`config.mk`:
```
export PLATFORM = asap7
export DESIGN_NAME = snn_frame_ctrl
export DESIGN_NICKNAME = d
export VERILOG_FILES = /design/src/rtl/snn_pkg.sv /design/src/rtl/byte_unpacker.sv /design/src/rtl/snn_frame_ctrl.sv
export SDC_FILE = /design/constraint.sdc
export NUM_CORES = 1
export LEC_CHECK = 0
export BUFFER_PORTS_ARGS = -buffer_cell BUFx3_ASAP7_75t_R
export CAP_MARGIN = 20
export CORE_MARGIN = 0.5
export CORE_UTILIZATION = 52
export CORNER = TC
export CTS_CLUSTER_DIAMETER = 5
export DETAILED_ROUTE_END_ITERATION = 10
export GPL_ROUTABILITY_DRIVEN = 1
export PLACE_DENSITY = 0.77
export SETUP_SLACK_MARGIN = 10.0
export SYNTH_ARGS = -nofsm -noshare
export SYNTH_HDL_FRONTEND = slang
export SYNTH_SLANG_ARGS = --single-unit
```
`constraint.sdc`:
```
# times in ps, capacitances in fF
create_clock -name clk -period 270 [get_ports clk]
set_input_delay 54 -clock clk [delete_from_list [all_inputs] [get_ports clk]]
set_output_delay 54 -clock clk [all_outputs]
set_load 3 [all_outputs]
```
`src/rtl/snn_pkg.sv`:
```
// Shared types and helpers for the SNN frame sequencer.
package snn_pkg;

    typedef enum logic [2:0] {
        IDLE,
        UNPACK,
        WAIT_BYTE,
        START,
        CORE_WAIT,
        TX
    } frame_state_t;

    function automatic int words_per_byte(input int ram_dw);
        return 8 / ram_dw;
    endfunction

endpackage

```
`src/rtl/byte_unpacker.sv`:
```
// Splits one received byte into RAM_DW-wide RAM words, LSB first, one word per cycle.
module byte_unpacker
    import snn_pkg::*;
#(
    parameter int RAM_DW = 1,
    parameter int RAM_AW = 10
) (
    input  logic              clk,
    input  logic              rst,
    input  logic              load,
    input  logic              first,
    input  logic [7:0]        din,
    output logic              ram_we,
    output logic [RAM_AW-1:0] ram_addr,
    output logic [RAM_DW-1:0] ram_data,
    output logic              done
);

    localparam int WPB = words_per_byte(RAM_DW);
    localparam int CW  = (WPB > 1) ? $clog2(WPB) : 1;

    logic [7:0]    shreg;
    logic [CW-1:0] words_left;

    // done marks the cycle carrying the last word of the byte
    assign done = ram_we && (words_left == '0);

    // ram_addr always points at the word being (or last) written, so it never runs past WORDS-1
    always_ff @(posedge clk) begin
        if (rst) begin
            ram_we     <= 1'b0;
            ram_addr   <= '0;
            ram_data   <= '0;
            shreg      <= '0;
            words_left <= '0;
        end else if (load) begin
            ram_we     <= 1'b1;
            ram_data   <= din[RAM_DW-1:0];
            shreg      <= din >> RAM_DW;
            words_left <= CW'(WPB - 1);
            ram_addr   <= first ? '0 : ram_addr + RAM_AW'(1);
        end else if (ram_we && !done) begin
            ram_data   <= shreg[RAM_DW-1:0];
            shreg      <= shreg >> RAM_DW;
            words_left <= words_left - CW'(1);
            ram_addr   <= ram_addr + RAM_AW'(1);
        end else begin
            ram_we <= 1'b0;
        end
    end

endmodule

```
`src/rtl/snn_frame_ctrl.sv`:
```
// Frame sequencer: UART RX bytes -> SNN input RAM -> snn_core -> one UART TX result byte.
//
// state     | meaning
// ----------+-----------------------------------------------------------
// IDLE      | waiting for the first byte of a frame
// UNPACK    | writing the current byte into RAM, one word per cycle
// WAIT_BYTE | waiting for the next byte, gap timer running
// START     | core_start pulse
// CORE_WAIT | waiting for core_done, result latched on it
// TX        | waiting for tx_rdy, result byte launched on it
module snn_frame_ctrl
    import snn_pkg::*;
#(
    parameter int FRAME_BYTES = 98,
    parameter int RAM_DW      = 1,
    parameter int RAM_AW      = 10,
    parameter int RESULT_W    = 4,
    parameter int GAP_CYCLES  = 5_000_000
) (
    input  logic                clk,
    input  logic                rst,
    input  logic                rx_rdy,
    input  logic [7:0]          rx_data,
    output logic                ram_we,
    output logic [RAM_AW-1:0]   ram_addr,
    output logic [RAM_DW-1:0]   ram_data,
    output logic                core_start,
    input  logic                core_done,
    input  logic [RESULT_W-1:0] core_result,
    input  logic                tx_rdy,
    output logic                tx_start,
    output logic [7:0]          tx_data,
    output logic [RESULT_W-1:0] result,
    output logic                busy,
    output logic                frame_err,
    output logic                overrun
);

    localparam int BW = $clog2(FRAME_BYTES + 1);
    localparam int GW = (GAP_CYCLES > 1) ? $clog2(GAP_CYCLES) : 1;

    frame_state_t  state;
    logic [BW-1:0] byte_cnt;
    logic [GW-1:0] gap_cnt;
    logic [7:0]    tx_byte;
    logic [7:0]    tx_hold;
    logic          load;
    logic          unpack_done;

    assign load     = rx_rdy && (state == IDLE || state == WAIT_BYTE);
    assign busy     = (state != IDLE);
    assign tx_start = (state == TX) && tx_rdy;
    assign tx_data  = tx_start ? tx_byte : tx_hold;

    always_comb begin
        tx_byte                 = '0;
        tx_byte[RESULT_W-1:0]   = result;
    end

    byte_unpacker #(
        .RAM_DW (RAM_DW),
        .RAM_AW (RAM_AW)
    ) u_unpack (
        .clk      (clk),
        .rst      (rst),
        .load     (load),
        .first    (state == IDLE),
        .din      (rx_data),
        .ram_we   (ram_we),
        .ram_addr (ram_addr),
        .ram_data (ram_data),
        .done     (unpack_done)
    );

    always_ff @(posedge clk) begin
        if (rst) begin
            state      <= IDLE;
            byte_cnt   <= '0;
            gap_cnt    <= '0;
            core_start <= 1'b0;
            frame_err  <= 1'b0;
            overrun    <= 1'b0;
            result     <= '0;
            tx_hold    <= '0;
        end else begin
            core_start <= 1'b0;
            frame_err  <= 1'b0;
            // a byte arriving while a frame is being processed is dropped
            if (rx_rdy && !load)
                overrun <= 1'b1;
            if (tx_start)
                tx_hold <= tx_byte;

            case (state)
                IDLE: begin
                    if (rx_rdy) begin
                        byte_cnt <= BW'(1);
                        state    <= UNPACK;
                    end
                end
                UNPACK: begin
                    if (unpack_done) begin
                        if (byte_cnt == BW'(FRAME_BYTES)) begin
                            core_start <= 1'b1;
                            state      <= START;
                        end else begin
                            gap_cnt <= GW'(GAP_CYCLES - 1);
                            state   <= WAIT_BYTE;
                        end
                    end
                end
                WAIT_BYTE: begin
                    // an arriving byte beats a coincident gap expiry
                    if (rx_rdy) begin
                        byte_cnt <= byte_cnt + BW'(1);
                        state    <= UNPACK;
                    end else if (gap_cnt == '0) begin
                        frame_err <= 1'b1;
                        state     <= IDLE;
                    end else begin
                        gap_cnt <= gap_cnt - GW'(1);
                    end
                end
                START: begin
                    state <= CORE_WAIT;
                end
                CORE_WAIT: begin
                    if (core_done) begin
                        result <= core_result;
                        state  <= TX;
                    end
                end
                TX: begin
                    if (tx_rdy)
                        state <= IDLE;
                end
                default: state <= IDLE;
            endcase
        end
    end

endmodule

```
`asap7_excerpts/config.mk`:
```
# Excerpt of asap7/config.mk
# The design's config.mk overrides what is set with ?=.
export DONT_USE_CELLS          = *x1p*_ASAP7* *xp*_ASAP7*
export DONT_USE_CELLS          += SDF* ICG*
export MIN_ROUTING_LAYER       ?= M2
export MIN_CLK_ROUTING_LAYER   ?= M4
export MAX_ROUTING_LAYER       ?= M7
```
`asap7_excerpts/tech.lef`:
```
# Excerpt of asap7/lef/asap7_tech_1x_201209.lef
LAYER M1
  TYPE ROUTING ;
  DIRECTION VERTICAL ;
  PITCH 0.036 ;
  WIDTH 0.018 ;
END M1
LAYER M2
  TYPE ROUTING ;
  DIRECTION HORIZONTAL ;
  WIDTH 0.018 ;
  PITCH 0.045 0.036 ;
END M2
LAYER M3
  TYPE ROUTING ;
  DIRECTION VERTICAL ;
  PITCH 0.036 ;
  WIDTH 0.018 ;
END M3
LAYER M4
  TYPE ROUTING ;
  DIRECTION HORIZONTAL ;
  PITCH 0.048 ;
  WIDTH 0.024 ;
END M4
LAYER M5
  TYPE ROUTING ;
  DIRECTION VERTICAL ;
  PITCH 0.048 ;
  WIDTH 0.024 ;
END M5
LAYER M6
  TYPE ROUTING ;
  DIRECTION HORIZONTAL ;
  PITCH 0.064 ;
  WIDTH 0.032 ;
END M6
LAYER M7
  TYPE ROUTING ;
  DIRECTION VERTICAL ;
  PITCH 0.064 ;
  WIDTH 0.032 ;
  TYPE ROUTING ;
  DIRECTION VERTICAL ;
END M7
# Excerpt of asap7/lef/asap7sc7p5t_28_R_1x_220121a.lef
SITE asap7sc7p5t
  CLASS CORE ;
  SIZE 0.054 BY 0.270 ;
END asap7sc7p5t
```
`asap7_excerpts/setRC.tcl`:
```
# Excerpt of asap7/setRC.tcl
# Resistance in kohm and capacitance in fF, per um of wire. Final timing uses extracted values instead.
set_layer_rc -layer M2 -resistance 4.62311E-02 -capacitance 1.84542E-01
set_layer_rc -layer M3 -resistance 3.63251E-02 -capacitance 1.53955E-01
set_layer_rc -layer M4 -resistance 2.03083E-02 -capacitance 1.89434E-01
set_layer_rc -layer M5 -resistance 1.93005E-02 -capacitance 1.71593E-01
set_layer_rc -layer M6 -resistance 1.18619E-02 -capacitance 1.76146E-01
set_layer_rc -layer M7 -resistance 1.25311E-02 -capacitance 1.47030E-01
set_wire_rc -signal -resistance 3.23151E-02 -capacitance 1.73323E-01
set_wire_rc -clock -resistance 5.13971E-02 -capacitance 1.44549E-01
```
`asap7_excerpts/cells.lib`:
```
/* Parts of the Liberty data used for synthesis and timing (excerpt, values as in the source). It
   holds, for a selection of cell families, the type with the most instances after synthesis (run
   1). It also covers part of the worst setup path after layout (run 1). Delay tables are given for
   some arcs of that path, cut to the rows and columns near its slews and loads. Where several
   tables fit an arc's edges, the slowest sets its delay; tables that set no delay on this path are
   left out. Further tables are examples, with their first few index points only. All files have the
   units and conditions of the first. Everything else is left out. */
/* asap7/lib/NLDM/asap7sc7p5t_AO_RVT_TT_nldm_211120.lib.gz */
library (asap7sc7p5t_AO_RVT_TT_nldm_211120) {
  delay_model : table_lookup;
  capacitive_load_unit (1,ff);
  leakage_power_unit : "1pW";
  time_unit : "1ps";
  voltage_unit : "1V";
  input_threshold_pct_fall : 50;
  input_threshold_pct_rise : 50;
  nom_temperature : 25;
  nom_voltage : 0.7;
  output_threshold_pct_fall : 50;
  output_threshold_pct_rise : 50;
  slew_lower_threshold_pct_fall : 10;
  slew_lower_threshold_pct_rise : 10;
  slew_upper_threshold_pct_fall : 90;
  slew_upper_threshold_pct_rise : 90;
  operating_conditions (PVT_0P7V_25C) {
    process : 1;
    temperature : 25;
    voltage : 0.7;
  }
  cell (AO21x1_ASAP7_75t_R) {
    area : 0.08748;
    leakage_power () {
      value : 121.333;
    }
    pin (Y) {
      direction : output;
      function : "(A1 * A2) + (B)";
      max_capacitance : 46.08;
    }
    pin (A1) {
      direction : input;
      capacitance : 0.556025;
    }
    pin (A2) {
      direction : input;
      capacitance : 0.57002;
    }
    pin (B) {
      direction : input;
      capacitance : 0.570737;
    }
  }
}
/* asap7/lib/NLDM/asap7sc7p5t_INVBUF_RVT_TT_nldm_220122.lib.gz */
library (asap7sc7p5t_INVBUF_RVT_TT_nldm_211120) {
  lu_table_template (delay_template_7x7_x1) {
    variable_1 : input_net_transition;
    variable_2 : total_output_net_capacitance;
  }
  cell (BUFx6f_ASAP7_75t_R) {
    area : 0.1458;
    pin (Y) {
      direction : output;
      function : "A";
      max_capacitance : 184.32;
      timing () {
        related_pin : "A";
        timing_sense : positive_unate;
        timing_type : combinational;
        cell_fall (delay_template_7x7_x1) {
          index_1 ("10, 20, 40");
          index_2 ("5.76, 11.52");
          values ( \
            "19.9362, 23.7036", \
            "23.4789, 27.2467", \
            "29.6023, 33.501" \
          );
        }
      }
    }
    pin (A) {
      direction : input;
      capacitance : 1.20287;
    }
  }
  cell (INVx1_ASAP7_75t_R) {
    area : 0.04374;
    leakage_power () {
      value : 51.1588;
    }
    pin (Y) {
      direction : output;
      function : "!A";
      max_capacitance : 46.08;
    }
    pin (A) {
      direction : input;
      capacitance : 0.619928;
    }
  }
}
/* asap7/lib/NLDM/asap7sc7p5t_OA_RVT_TT_nldm_211120.lib.gz */
library (asap7sc7p5t_OA_RVT_TT_nldm_211120) {
  lu_table_template (delay_template_7x7_x1) {
    variable_1 : input_net_transition;
    variable_2 : total_output_net_capacitance;
  }
  cell (OA21x2_ASAP7_75t_R) {
    area : 0.10206;
    pin (Y) {
      direction : output;
      function : "(A1 * B) + (A2 * B)";
      max_capacitance : 92.16;
      timing () {
        related_pin : "B";
        timing_sense : positive_unate;
        timing_type : combinational;
        when : "(A1 * !A2)";
        cell_rise (delay_template_7x7_x1) {
          index_1 ("10, 20");
          index_2 ("1.44, 2.88");
          values ( \
            "22.9436, 26.6196", \
            "25.2324, 28.9025" \
          );
        }
      }
    }
    pin (A1) {
      direction : input;
      capacitance : 0.554684;
    }
    pin (A2) {
      direction : input;
      capacitance : 0.584891;
    }
    pin (B) {
      direction : input;
      capacitance : 0.572654;
    }
  }
}
/* asap7/lib/NLDM/asap7sc7p5t_SEQ_RVT_TT_nldm_220123.lib */
library (asap7sc7p5t_SEQ_RVT_TT_nldm_220123) {
  lu_table_template (delay_template_7x7) {
    variable_1 : input_net_transition;
    variable_2 : total_output_net_capacitance;
  }
  power_lut_template (passive_power_template_7x1) {
    variable_1 : input_transition_time;
  }
  cell (DFFHQNx1_ASAP7_75t_R) {
    area : 0.2916;
    leakage_power () {
      value : 229.737;
    }
    pin (QN) {
      direction : output;
      function : "IQN";
      max_capacitance : 46.08;
      timing () {
        related_pin : "CLK";
        timing_sense : non_unate;
        timing_type : rising_edge;
        cell_rise (delay_template_7x7) {
          index_1 ("10, 20, 40, 80");
          index_2 ("1.44, 2.88, 5.76");
          values ( \
            "53.4897, 61.4278, 74.7336", \
            "56.7494, 64.6866, 77.9935", \
            "62.1524, 70.0953, 83.3979", \
            "69.5804, 77.5282, 90.8352" \
          );
        }
      }
    }
    pin (CLK) {
      direction : input;
      capacitance : 0.474736;
      internal_power () {
        when : "(!D * !QN)";
        fall_power (passive_power_template_7x1) {
          index_1 ("5, 10");
          values ( \
            "0.573837, 0.570405" \
          );
        }
      }
    }
    pin (D) {
      direction : input;
      capacitance : 0.558822;
    }
    ff (IQN,IQNN) {
      clocked_on : "CLK";
      next_state : "!D";
    }
  }
}
/* asap7/lib/NLDM/asap7sc7p5t_SIMPLE_RVT_TT_nldm_211120.lib.gz */
library (asap7sc7p5t_SIMPLE_RVT_TT_nldm_211120) {
  lu_table_template (delay_template_7x7_x1) {
    variable_1 : input_net_transition;
    variable_2 : total_output_net_capacitance;
  }
  cell (AND3x1_ASAP7_75t_R) {
    area : 0.08748;
    leakage_power () {
      value : 100.76;
    }
    pin (Y) {
      direction : output;
      function : "(A * B * C)";
      max_capacitance : 46.08;
    }
    pin (A) {
      direction : input;
      capacitance : 0.589755;
    }
    pin (B) {
      direction : input;
      capacitance : 0.553015;
    }
    pin (C) {
      direction : input;
      capacitance : 0.55229;
    }
  }
  cell (NAND2x1_ASAP7_75t_R) {
    area : 0.08748;
    leakage_power () {
      value : 91.2355;
    }
    pin (Y) {
      direction : output;
      function : "(!A) + (!B)";
      max_capacitance : 46.08;
      timing () {
        related_pin : "B";
        timing_sense : negative_unate;
        timing_type : combinational;
        cell_rise (delay_template_7x7_x1) {
          index_1 ("10, 20, 40");
          index_2 ("0.72, 1.44");
          values ( \
            "10.162, 13.1686", \
            "13.3084, 16.7799", \
            "17.7759, 22.5123" \
          );
        }
      }
    }
    pin (A) {
      direction : input;
      capacitance : 0.990183;
    }
    pin (B) {
      direction : input;
      capacitance : 0.990331;
    }
  }
}
```
# ---- Word level (Yosys, flattened, before mapping)
# Index checks and enable logic that the tools add are counted.
dict set report classes {
  addsub 4
  bitwise_logic 3
  n_mux 30
  n_reduce_logical 21
  eq_ne 16
}
# cell count
set ops {}
lappend ops {{$mux 23} 4}
lappend ops {{$pmux 23 s2} 1}
lappend ops {{$mux 10} 3}
lappend ops {{$mux 7} 4}
lappend ops {{$mux 3} 8}
lappend ops {{$logic_not 23->1} 1}
lappend ops {{$sub 23x1->23 const B} 1}
lappend ops {{$pmux 3 s6} 1}
lappend ops {{$ne 2x2->1 const B} 8}
lappend ops {{$pmux 7 s2} 1}
lappend ops {{$add 10x1->10 const B} 1}
lappend ops {{$reduce_and 5->1} 2}
lappend ops {{$mux 8} 1}
lappend ops {{$add 7x1->7 const B} 1}
lappend ops {{$eq 7x7->1 const B} 1}
lappend ops {{$mux 1} 7}
lappend ops {{$eq 3x2->1 const B} 2}
lappend ops {{$eq 3x3->1 const B} 2}
lappend ops {{$logic_not 3->1} 2}
lappend ops {{$reduce_bool 2->1} 3}
lappend ops {{$reduce_or 3->1} 2}
lappend ops {{$logic_and 1x1->1} 5}
lappend ops {{$eq 3x1->1 const B} 1}
lappend ops {{$ne 3x2->1 const B} 1}
lappend ops {{8 further kinds} 11}
dict set report totals {
  input_bits 17
  elab_cells 87
  ff_bits 70
  out_inout_bits 29
}

# ---- Longest topological paths before layout
# Gate-level depths: netlist (run 1).
dict set report depth {
  depth_word 6
  depth_mapped 8
  mapped_depth_nobuf 6
}

# ---- Modules after synthesis
# From an unflattened synthesis (run 1), not the netlist that was laid out.
dict set report hier_totals {
  hier_cells 414
  area_unflattened_um2 52.211
}
# mod cells_each seq_area_each_um2 area_per_inst_um2 n_inst
set by_module_without_submodules {}
lappend by_module_without_submodules {snn_frame_ctrl 293 13.997 36.421 1}
lappend by_module_without_submodules {byte_unpacker 121 6.415 15.790 1}

# ---- Worst setup path before layout (run 1)
# OpenSTA, ideal clock, no wires.
dict set report synth_path {
  path_type {reg-to-output}
  startpoint {register state[1]}
  endpoint {output tx_data[4] (netlist name)}
  arrival_time_ps 255.7
  n_path_buf 2
  required_time_ps 216.0
  stages_incl_launch_ff 7
  path_slack_ps -39.7
  path_cell_list {DFFHQNx1 > BUFx2 > INVx1 > OR4x1 > BUFx2 > INVx1 > NOR2x1}
}
# item line
set synth_lines {}
lappend synth_lines {{start, declared} snn_frame_ctrl.sv:42} ;# frame_state_t state;
lappend synth_lines {{start signal, assigned} snn_frame_ctrl.sv:77} ;# state <= IDLE;
lappend synth_lines {{start signal, assigned} snn_frame_ctrl.sv:98} ;# state <= UNPACK;
lappend synth_lines {{start signal, assigned} snn_frame_ctrl.sv:105} ;# state <= START;

# ---- Final worst setup path (run 1)
dict set report layout_path {
  startpoint {register state[1]}
  endpoint {output tx_data[2]}
}
dict set report layout_via {
  elab_chain_cells 3
}
# item line
set layout_rtl {}
lappend layout_rtl {{$eq 3x3->1} snn_frame_ctrl.sv:52} ;# assign tx_start = (state == TX) && tx_rdy;
lappend layout_rtl {{$logic_and 1x1->1} snn_frame_ctrl.sv:52}
lappend layout_rtl {{$mux 8} n/a}
lappend layout_rtl {{end, declared} snn_frame_ctrl.sv:32} ;# output logic [7:0] tx_data,
# Every way passes these cells.

# ---- Use of the excerpt's cells after synthesis (run 1)
# lib_cell count area_um2
set synth_cell_usage {}
lappend synth_cell_usage {DFFHQNx1 70 20.412}
lappend synth_cell_usage {INVx1 48 2.100}
lappend synth_cell_usage {NAND2x1 33 2.887}
lappend synth_cell_usage {AND3x1 29 2.537}
lappend synth_cell_usage {AO21x1 24 2.100}
lappend synth_cell_usage {OA21x2 18 1.837}
lappend synth_cell_usage {BUFx6f 1 0.146}
lappend synth_cell_usage {{types not in the excerpt (28)} 185 19.493}
lappend synth_cell_usage {{all cells} 408 51.511}

# ---- Slew, load and delay along the final worst setup path (run 1)
# Extracted parasitics: loads include the wires, and delays are computed at the effective capacitance, not at the whole load.
dict set report layout_path_start {
  path_type {reg-to-output}
  launch_clk_at_ps 64.6
}
# lib_cell arc edge_in_out wire_delay_in_ps in_slew_ps fanout load_cap_fF cell_delay_ps
set layout_arcs {}
lappend layout_arcs {DFFHQNx1 CLK->QN rise->rise 0.0 34.6 2 1.78 62.5}
lappend layout_arcs {INVx1 A->Y rise->fall 0.2 27.9 2 1.53 15.4}
lappend layout_arcs {OR4x1 C->Y fall->fall 0.1 17.1 2 2.09 45.4}
lappend layout_arcs {BUFx6f A->Y fall->fall 0.2 24.2 5 7.83 25.6}
lappend layout_arcs {NAND2x1 B->Y fall->rise 1.0 15.2 1 0.67 11.6}
lappend layout_arcs {OA21x2 B->Y rise->rise 0.1 15.4 2 2.11 25.8}
lappend layout_arcs {BUFx6f A->Y rise->rise 0.2 15.2 1 3.46 18.4}
dict set report layout_capture {
  arrival_time_ps 271.7
  required_time_ps 216.0
  path_slack_ps -55.7
}

==> results of run 1 <==
[where the power goes]
| group | internal, W | switching (W) | total [W] |
|---|---|---|---|
| Clock | 0.0000729 | 0.000102 | 0.000175 |
| Combinational | 0.000412 | 0.000334 | 0.000747 |
| Sequential | 0.000368 | 0.0000216 | 0.000390 |
| Total | 0.000853 | 0.000457 | 0.00131 |
[kinds of logic (layout without fill, tap and decap cells)]
logic type | count (synthesis) | after routing | synth area share [%]
compound gates | 97 | 99 | 20.9
xor+xnor | 10 | 10 | 3.11
buf+inv | 72 | 219 | 7.76
flops | 70 | 70 | 39.6
simple gates | 159 | 159 | 28.6
[repair_timing]
item / 4_1_cts / 5_1_grt
setup buffers: 25 / 12
cloned: 3 / 0
pin swaps: 30 / 25
endpoints found under the setup margin: 40 / 47
resized for setup: 29 / 9
[sequential cells by signal, indices dropped and copies added (netlist names), 3 cells and up]
signal,cells
gap_cnt,23
u_unpack.ram_addr,10
tx_hold,8
byte_cnt,7
u_unpack.shreg,7
result,4
state,3
u_unpack.words_left,3
[cells in the final DEF (no fill, tap or decap), drive strengths merged, types with 2 or more instances in the layout]
cell type,instances
AND3,29
AO221,2
AND5,4
OR3,15
OA21,18
AOI211,2
OAI21,9
XOR2,3
OA211,22
DFFHQN,70
BUF,170
OR5,2
NOR2,18
OAI22,2
AO21,25
AND2,27
OA22,2
OR2,6
OR4,8
AO32,3
AOI21,12
NAND2,34
XNOR2,7
AND4,15
INV,49
[metal layers]
layer	share of wire (%)	wire length, um	global-route usage [%]	vias to the layer above
M1	-	-	-	1693
M2	37	394	23.8	2253
M3	52	561	22.7	235
M4	7.9	85	2.86	49
M5	3.0	32	3.86	0
M6	0	0	0	0
M7	0	0	0	-
[per-stage QoR]
stage,std cells,hold WS [ps]
after detailed placement,577,62.6
final,629,10.6
after floorplan,408,59.9
after CTS,620,9.14
after global routing,629,4.62
after global placement,577,62.9
[worst register-to-register path, stage by stage (launching register included)]
cell,delay (ps)
DFFHQNx1,61
BUFx3,27
BUFx6f,21
NAND3x2,11
OR4x1,38
OR3x1,34
OR2x2,27
XOR2x2,33
AND2x2,19
[layout make-up]
| class | count | area (sq um) | area share, % |
|---|---|---|---|
| Multi-Input combinational cell | 268 | 28.9 | 41.4 |
| Sequential cell | 70 | 20.4 | 29.2 |
| Timing Repair Buffer | 155 | 14.9 | 21.3 |
| Inverter | 49 | 2.26 | 3.24 |
| Tap cell | 72 | 2.10 | 3.01 |
| Clock buffer | 15 | 1.31 | 1.88 |
[worst max path at each step]
stage,cells after the start,slack (ps),from,endpoint
2_1_floorplan,7,-17,gap_cnt[0],gap_cnt[12]
3_3_place_gp,7,-16,gap_cnt[10],gap_cnt[9]
3_5_place_dp,6,-20,gap_cnt[16],state[0]
4_1_cts,6,-55,state[2],tx_data[3]
5_1_grt,6,-69,state[1],tx_data[2]
6_report,6,-56,state[1],tx_data[2]
==> impl_results.md, run 1 <==
- Transition time of the tightest slew-check pin: 101 ps
- Final worst slack: -55.7 ps
- Hold Buf Count CTS: 0
- Main synth FF type: DFFHQNx1
- RR Endpoint: byte_cnt[6]
- Sink Count: 70
- DP Area: 63.4 sq um
- Std-Cell Rows: 36
- Starting Density: 53.6%
- Pleak: 80.2 nW
- Setup Skew: 5.93 ps
- Hold Crit Start: rx_data[7]
- Final core utilization: 72.7%
- Worst setup path class: flip-flop to output port
- Initial DRT Pass Iterations: 4
- Post-route design area: 69.8 sq um
- GRT Total Usage: 10.9%
- Kind of cell adding the most delay to the critical path: flip-flops
- Worst Path Buf+Inv: 3
- Synth Register Bits: 70
- Core Region: 96.1 sq um
- Drt via density: 6.72
- Layout cell share with drive strength beyond 1: 50.8%
- Synthesized area: 51.5 sq um
- RSZ-0062 raised after global routing: yes
- Clk slew on worst S/H paths: 35 ps
- I/O pins: 46
- Vias in the first global route: 3956
- Synth Instances: 408
- Setup tns final: -566 ps
- Worst stage delay on the critical path: 62 ps
- DR vias: 4230
- Clk Latency, worst-skew pair: 65 ps
- DIE AREA: 120 sq um
- Crit path capture type: output port
- Wire per inst: 1.71 um
- Total congestion overflow: 0
- Worst slew margin: 68.4%
- Final ANT Viol Nets: 0
- Worst EP arrival: 272 ps
- # fillers: 447
- Startpoint types: flip-flop
- Drt initial violations: 113
- VDD IR max: 7700 uV
- CTS Buffer Depth: 2
- Final Cycle Share: 121%
- Nets@finish: 570
- Min Tclk post-route: 326 ps
- Slowest CP cell: DFFHQNx1
- Status: finished with violations
- Max Cap Violations: 0
- PortBufs: 45
- GPL Wtd Cong: 0.525
- Sink of the worst hold path: u_unpack.shreg[6]
- Htree depth: 3
- Clk root buf: BUFx2
- Syn_area_per_cell: 0.126 sq um
- Syn_nets: 425
- Max FO, Critical Path: 5
- CP Cell Sequence: INVx1, OR4x1, BUFx6f, NAND2x1, OA21x2, BUFx6f
- Worst R2R Start: state[0]
- Largest area contributor in the netlist: DFFHQNx1
- Overall Power: 0.00131 W
- Setup violators final: 31
- Ys async rst share: 0%
- Die Height: 11.0 um
- Pre-CTS setup slack: -20.0 ps
- Most common library cells after synthesis: DFFHQNx1 (70), INVx1 (48), NAND2x1 (33)
- Die width: 11.0 um
- Top-count cell post-synth: DFFHQNx1
- Pwr per Cell Area: 18800 nW/um^2
- Fmax achieved: 3.07 GHz
- Largest net degree at the start of global routing: 23
- Crit-path most repeated cell: BUFx6f
- # DRC: 0
- Num CTS Buffers: 9
- Worst r2r path cells: 8
- Failing checks: setup timing
- WHS Path Cells: 3
- Top cells by area, synth: DFFHQNx1 (40%), NAND2x1 (5.6%), OA211x2 (5.0%), AND3x1 (4.9%), AND2x2 (4.6%)
- Global-route wire length before repair: 1720 um
- Area Overhead vs Synth: 35.6%
- Antenna Cells: 0
- Sequential-to-total area share from yosys stat: 39.6%
- Fin. Hold Viols: 0
- Routed wire length: 1070 um
- Class of the worst hold path: input pin to flip-flop
- DPL Wire Length: 717 um
- CTS tree: done
- Req. time, crit path: 216 ps
- Yosys cell types: 35
- Flop-to-flop setup slack: -14 ps
- Final slew viol count: 0
- Synth warn: 1
- Area fraction of the dominant cell type after synthesis: 39.6%
No activity file was read; power rests on OpenSTA's default activity.
==> run 2, diff against run 1 <==
- PLACE_DENSITY: 0.77 -> unset
- PLACE_DENSITY_LB_ADDON: unset -> 0.05
- SYNTH_HIERARCHICAL: unset -> 1
- SYNTH_MINIMUM_KEEP_SIZE: unset -> 0
==> run 2 against run 1 <==
Net effect: die area grew 1.2%; cell area grew 2.9%; largest power group is now registers; sequential power decreased by 12%; clock skew fell by 0.55 ps; the flow still finishes with violations (setup timing); combinational power shrank 57%; hold slack got worse by 3.5 ps; first-iteration DRC count decreased by 38%; flip-flop and latch count did not move; core utilization is 1.7 points higher; final cell count grew 3.0%; critical path type unchanged; largest cell class unchanged.
==> impl_results.md, run 2 <==
- Status: finished with violations
- Failing checks: setup timing
- Die Height: 11.0 um (+0.62%)
- Layout cell share with drive strength beyond 1: 51.6% (+0.75 points)
- RSZ-0062 raised after global routing: yes
- Crit path capture type: output port
- Setup violators final: 37 (+19%)
- Std-Cell Rows: 36 (unchanged)
- Clock power frac: 20.4% (+7.1 points)
- Top reg by flops: gap_cnt
- Syn_nets: 431 (+1.4%)
- Synth warn: 33 (+32)
- Transition time of the tightest slew-check pin: 89.2 ps (-12.0 ps)
- Final worst slack: -66.0 ps (-10.3 ps)
- Main synth FF type: DFFHQNx1
- DPL Wire Length: 720 um (+0.39%)
- Min Tclk post-route: 336 ps (+10.3 ps)
- Worst R2R Start: u_unpack/ram_we
- Sw frac: 30.8% (-4.1 points)
- Total congestion overflow: 0 (unchanged)
- Biggest regs: gap_cnt (23), u_unpack/ram_addr (10), tx_hold (8)
- I/O pins: 46 (unchanged)
- Sequential-to-total area share from yosys stat: 39.1% (-0.53 points)
- GRT Total Usage: 10.9% (-0.027 points)
- Sink Count: 70 (unchanged)
- Max reg flops: 23 (unchanged)
- GPL Wtd Cong: 0.554 (+5.7%)
- Top cells by area, synth: DFFHQNx1 (39%), NAND2x1 (6.5%), AND2x2 (5.4%), AO21x1 (5.4%), OA211x2 (5.1%)
- Yosys cell types: 33 (-5.7%)
- Synth Register Bits: 70 (unchanged)
- Global-route wire length before repair: 1740 um (+1.0%)
- Commonest non-fill, non-tap cell in the layout: BUFx3
- Class of the worst hold path: input pin to flip-flop
- Logic pwr share: 38.5% (-18 points)
- Num CTS Buffers: 9 (unchanged)
- Worst setup path class: flip-flop to output port
- VDD IR max: 3870 uV (-50%)
- Req. time, crit path: 216 ps (about the same)
- Nets@finish: 588 (+3.2%)
- Initial DRT Pass Iterations: 3 (-1)
- Most frequent cells in the layout: BUFx3 (125), DFFHQNx1 (70), INVx1 (43)
- Sequential share of power: 41.1% (+11 points)
- # DRC: 0 (unchanged)
- Syn_area_per_cell: 0.126 sq um (-0.11%)
- Pwr per Cell Area: 11600 nW/um^2 (-38%)
- Final slew viol count: 0 (unchanged)
- Hold Crit Start: rx_data[7]
- Startpoint types: flip-flop
- Max Cap Violations: 0 (unchanged)
- Starting Density: 54.1% (+0.43 points)
- Switching Power: 0.000257 W (-44%)
- Drt via density: 6.49 (-3.6%)
- Core Region: 96.6 sq um (+0.55%)
- Synth Instances: 414 (+1.5%)
- Largest area contributor in the netlist: DFFHQNx1
- CTS tree: done
- Antenna Cells: 0 (unchanged)
- Fmax achieved: 2.98 GHz (-3.1%)
- Final hold slack: 7.09 ps (-3.55 ps)
- Most common library cells after synthesis: DFFHQNx1 (70), INVx1 (49), NAND2x1 (39)
- Clk slew on worst S/H paths: 33 ps (about the same)
- DIE AREA: 121 sq um (+1.2%)
- Pleak: 83.4 nW (+4.0%)
- Internal Power: 0.000576 W (-32%)
- Ys async rst share: 0% (unchanged)
- Clk root buf: BUFx2
- Max FO, Critical Path: 8 (+3)
- Worst slew margin: 72.1% (+3.7 points)
- Final Cycle Share: 124% (+3.8 points)
- Drt initial violations: 70 (-38%)
- Vias in the first global route: 4055 (+2.5%)
- CTS Buffer Depth: 2 (unchanged)
- Area Overhead vs Synth: 37.7%
- Largest net degree at the start of global routing: 30 (+30%)
- DR vias: 4203 (-0.64%)
- Die width: 11.0 um (+0.62%)
- Worst EP arrival: 282 ps (+10 ps)
- Final ANT Viol Nets: 0 (unchanged)
- Top-count cell post-synth: DFFHQNx1
- Clk Latency, worst-skew pair: 63 ps (-2 ps)
- Synthesized area: 52.2 sq um (+1.4%)
- Placed cell count: 586 (+1.6%)
- Htree depth: 3 (unchanged)
- Routed wire length: 1050 um (-1.8%)
- Area fraction of the dominant cell type after synthesis: 39.1% (-0.53 points)
- Critical path launch point: state[1]
- Wire per inst: 1.63 um (-4.7%)
- PortBufs: 45 (unchanged)
- Fin. Hold Viols: 0 (unchanged)
- Setup Skew: 5.38 ps (-0.547 ps)
- Final cell count without fillers: 648 (+3.0%)
run 2: changes by cell type after synthesis, sizes merged, moves of 3 or more:
cell   delta
AOI21     +5
NOR2      -4
NAND2     +5
BUF       -3
OAI21     -4
OR4       -3
AND4      -6
AND2      +5
XNOR2     -3
AO21      +9
OAI22     +6
run 2: final timing paths:
kind	to	slack (ps)	cells past startpoint
hold reg to reg	tx_hold[6]	63	2
setup / recovery	tx_data[3]	-66	7
setup reg to reg	gap_cnt[8]	-51	11
hold / removal	u_unpack/shreg[6]	7	3
run 2: power by group through the flow:
stage	Combinational, W	Clock, W	Sequential (W)
after floorplan	0.000183	0	0.000361
after CTS	0.000293	0.000171	0.000342
after detailed placement	0.000254	0	0.000356
final	0.000321	0.000170	0.000342
after global routing	0.000332	0.000180	0.000343
after global placement	0.000252	0	0.000356
run 2: layer usage:
| layer | up-vias | wire (um) | track usage (%) |
|---|---|---|---|
| M1 | 1732 | - | - |
| M2 | 2234 | 408 | 23.2 |
| M3 | 203 | 555 | 23.8 |
| M4 | 34 | 67 | 2.47 |
| M5 | 0 | 23 | 3.37 |
| M6 | 0 | 0 | 0 |
| M7 | - | 0 | 0 |
run 2: kinds of logic after synthesis:
family,Yosys count,share of synthesized area (%)
compound gates,110,23.3
flops,70,39.1
xor+xnor,5,1.54
buf+inv,69,7.12
simple gates,160,28.9
run 2: stage by stage:
stage	TNS (ps)	power [W]	worst slack [ps]	area, sq um	utilization [%]
2_1_floorplan	-916	0.000544	-55.6	52.6	-
3_3_place_gp	-1150	0.000608	-68.5	63.9	66.1
3_5_place_dp	-1250	0.000610	-73.7	63.9	66.1
4_1_cts	-1354	0.000806	-65.1	69.5	71.9
5_1_grt	-1774	0.000855	-78.8	71.9	74.4
6_report	-1452	0.000833	-66.0	71.9	74.4
run 2: timing repair:
item	CTS	global route
gates resized for setup	47	18
setup buffers	25	15
pin swaps	44	26
hold buffers	0	7
gates cloned	2	0
endpoints found under the setup margin	52	55
endpoints found under the hold margin	0	7
run 2: layout make-up:
type                            count  area, sq um
Sequential cell                    70         20.4
Timing Repair Buffer              165         16.4
Timing Repair inverter              1       0.0583
Clock buffer                       16         1.30
Fill cell                         475         24.7
Tap cell                           72         2.10
Inverter                           49         2.30
Multi-Input combinational cell    275         29.3
run 2: critical path, cell delays in order (launching register included):
cell and delay (ps):
DFFHQNx1 64, INVx2 12, BUFx3 19, OR4x1 41, BUFx6f 26, NAND2x1 13
OA21x2 25, BUFx6f 18
==> run 3, diff against run 2 <==
- REMOVE_ABC_BUFFERS: unset -> 1
==> run 3 against run 2 <==
Net effect: critical path depth stayed put; core utilization shrank 1.7 points; highest routed layer unchanged; power down 1.7%; critical path type unchanged; the flow still finishes with violations (setup timing); largest power group unchanged; die area unchanged; count of clock-buffer cells in the layout fell by 2; sequential power about the same; via count fell by 3.1%.
==> impl_results.md, run 3 (same netlist as run 2, synthesis figures left out) <==
- Status: finished with violations
- Failing checks: setup timing
- Setup crit end: tx_data[3]
- Routed wire length: 985 um (-6.5%)
- Sequential share of power: 41.8% (+0.7 points)
- Worst r2r path cells: 10 (-1)
- Slowest CP cell: DFFHQNx1
- Clk Latency, worst-skew pair: 64 ps (+2 ps)
- Total congestion overflow: 0 (unchanged)
- Antenna Cells: 0 (unchanged)
- Top reg by flops: gap_cnt
- Pre-CTS setup slack: -53.7 ps (+20.0 ps)
- WP depth: 7 (unchanged)
- Die Height: 11.0 um (unchanged)
- Multi-input gate area: 28.6 sq um (-2.5%)
- Global-route wire length before repair: 1630 um (-6.1%)
- Setup violators final: 34 (-8.1%)
- Crit path capture type: output port
- Core Region: 96.6 sq um (unchanged)
- Worst slew margin: 74.7% (+2.6 points)
- Final Cycle Share: 127% (+2.8 points)
- # fillers: 514 (+8.2%)
- Logic pwr share: 35.9% (-2.6 points)
- Nets@finish: 578 (-1.7%)
- GPL Wtd Cong: 0.541 (-2.4%)
- # DRC: 0 (unchanged)
- Die width: 11.0 um (unchanged)
- VDD IR max: 5570 uV (+44%)
- DIE AREA: 121 sq um (unchanged)
- DPL Wire Length: 701 um (-2.6%)
- Clock power frac: 22.3% (+1.9 points)
- Startpoint types: flip-flop
- Initial DRT Pass Iterations: 4 (+1)
- Global Route M2 Usage: 23.8% (+0.62 points)
- Commonest non-fill, non-tap cell in the layout: BUFx3
- Area Overhead vs Synth: 34.5%
- GR Layer Usage M3: 20.4% (-3.3 points)
- Internal Power: 0.000566 W (-1.8%)
- Wire per inst: 1.54 um (-5.1%)
- Req. time, crit path: 216 ps (about the same)
- Final worst slack: -73.6 ps (-7.54 ps)
- Sink Count: 70 (unchanged)
- Most frequent cells in the layout: BUFx3 (117), DFFHQNx1 (70), INVx1 (45)
- Max FO, Critical Path: 8 (unchanged)
- RSZ-0062 raised after global routing: yes
- Pwr per Cell Area: 11700 nW/um^2 (+0.64%)
- RR Endpoint: gap_cnt[1]
- Crit-path most repeated cell: BUFx6f
- Kind of cell adding the most delay to the critical path: buffers and inverters
- PortBufs: 45 (unchanged)
- DR vias: 4074 (-3.1%)
- Pleak: 80.8 nW (-3.1%)
- Final ANT Viol Nets: 0 (unchanged)
- GRT Total Usage: 10.2% (-0.68 points)
- Max reg flops: 23 (unchanged)
- Transition time of the tightest slew-check pin: 81.0 ps (-8.22 ps)
- Num CTS Buffers: 9 (unchanged)
- Starting Density: 54.1% (unchanged)
- Clk root buf: BUFx2
- Min Tclk post-route: 344 ps (+7.54 ps)
- Max Cap Violations: 0 (unchanged)
- Final slew viol count: 0 (unchanged)
- Largest net degree at the start of global routing: 29 (-3.3%)
- FF/Latch Area: 20.4 sq um (unchanged)
- Fin. Hold Viols: 0 (unchanged)
- Worst setup path class: flip-flop to output port
- Class of the worst hold path: input pin to flip-flop
- Clk slew on worst S/H paths: 36 ps (+3 ps)
- Biggest regs: gap_cnt (23), u_unpack/ram_addr (10), tx_hold (8)
- M4 Track Usage GR: 2.53% (+0.066 points)
- Drt via density: 6.39 (-1.5%)
- Htree depth: 3 (unchanged)
- Layout cell share with drive strength beyond 1: 48.9% (-2.6 points)
- Flop-to-flop setup slack: -45 ps (+6 ps)
- CP Cell Sequence: INVx2, BUFx6f, OR4x1, BUFx6f, NAND2x1, OA21x2, BUFx6f
- Worst Path Buf+Inv: 4 (unchanged)
- CTS tree: done
- Drt initial violations: 43 (-39%)
- Fmax achieved: 2.91 GHz (-2.2%)
- Switching Power: 0.000253 W (-1.5%)
- Final hold slack: 12.1 ps (+5.04 ps)
- Worst EP arrival: 290 ps (+8 ps)
- Worst stage delay on the critical path: 65 ps (about the same)
- Std-Cell Rows: 36 (unchanged)
- Vias in the first global route: 3781 (-6.8%)
- Sw frac: 30.9% (+0.063 points)
- Busiest metal layer after global routing: M2
- Setup Skew: 6.81 ps (+1.42 ps)
- Worst R2R Start: u_unpack/ram_we
- I/O pins: 46 (unchanged)
- CTS Buffer Depth: 2 (unchanged)
- Critical path launch point: state[1]
- Overall Power: 0.000819 W (-1.7%)
## run 3: what timing repair did
| item | CTS | global route |
|---|---|---|
| pin swaps | 27 | 20 |
| hold buffers | 1 | 7 |
| hold endpoints to repair | 1 | 7 |
| setup endpoints to repair | 41 | 47 |
| gates cloned | 0 | 1 |
| setup buffers | 17 | 11 |
| gates resized for setup | 34 | 20 |
## run 3: through the flow
stage / instance area [sq um] / utilization, % / TNS (ps) / std cells
after detailed placement: 63.7 / 66.0 / -915 / 587
after global placement: 63.7 / 66.0 / -812 / 587
final: 70.2 / 72.7 / -1429 / 638
after global routing: 70.2 / 72.7 / -1747 / 638
after CTS: 68.2 / 70.6 / -1375 / 621
after floorplan: 50.6 / - / -3636 / 394
## run 3: power groups by stage
stage | logic, W | clock network [W] | registers [W]
floorplan | 0.000161 | 0 | 0.000364
global placement | 0.000248 | 0 | 0.000356
detailed placement | 0.000250 | 0 | 0.000356
CTS | 0.000277 | 0.000185 | 0.000342
global route | 0.000305 | 0.000193 | 0.000343
finish | 0.000294 | 0.000183 | 0.000342
## run 3: area by class of cell
cell class	count	area share, %
flip-flops and latches	70	29.1
multi-input cells	275	40.7
clock buffers	14	1.83
well taps	72	2.99
inverters	49	3.20
clock inverters	2	0.208
repair buffers	156	22.0
## run 3: routing by layer
| metal | up-vias | share of wire, % | wire [um] |
|---|---|---|---|
| M1 | 1712 | - | - |
| M5 | 0 | 2.8 | 28 |
| M7 | - | 0 | 0 |
| M6 | 0 | 0 | 0 |
| M4 | 35 | 6.2 | 61 |
| M3 | 162 | 49 | 483 |
| M2 | 2165 | 42 | 411 |
## run 3: how the worst min path moves through the flow
stage	depth (start not counted)	from	slack (ps)	endpoint
after global routing	2	rst	6	gap_cnt[7]
final	2	rst	12	gap_cnt[7]
after floorplan	1	rst	49	gap_cnt[10]
after global placement	2	tx_hold[4]	63	tx_hold[4]
after detailed placement	2	tx_hold[4]	62	tx_hold[4]
after CTS	3	rx_data[3]	0.3	u_unpack/shreg[2]
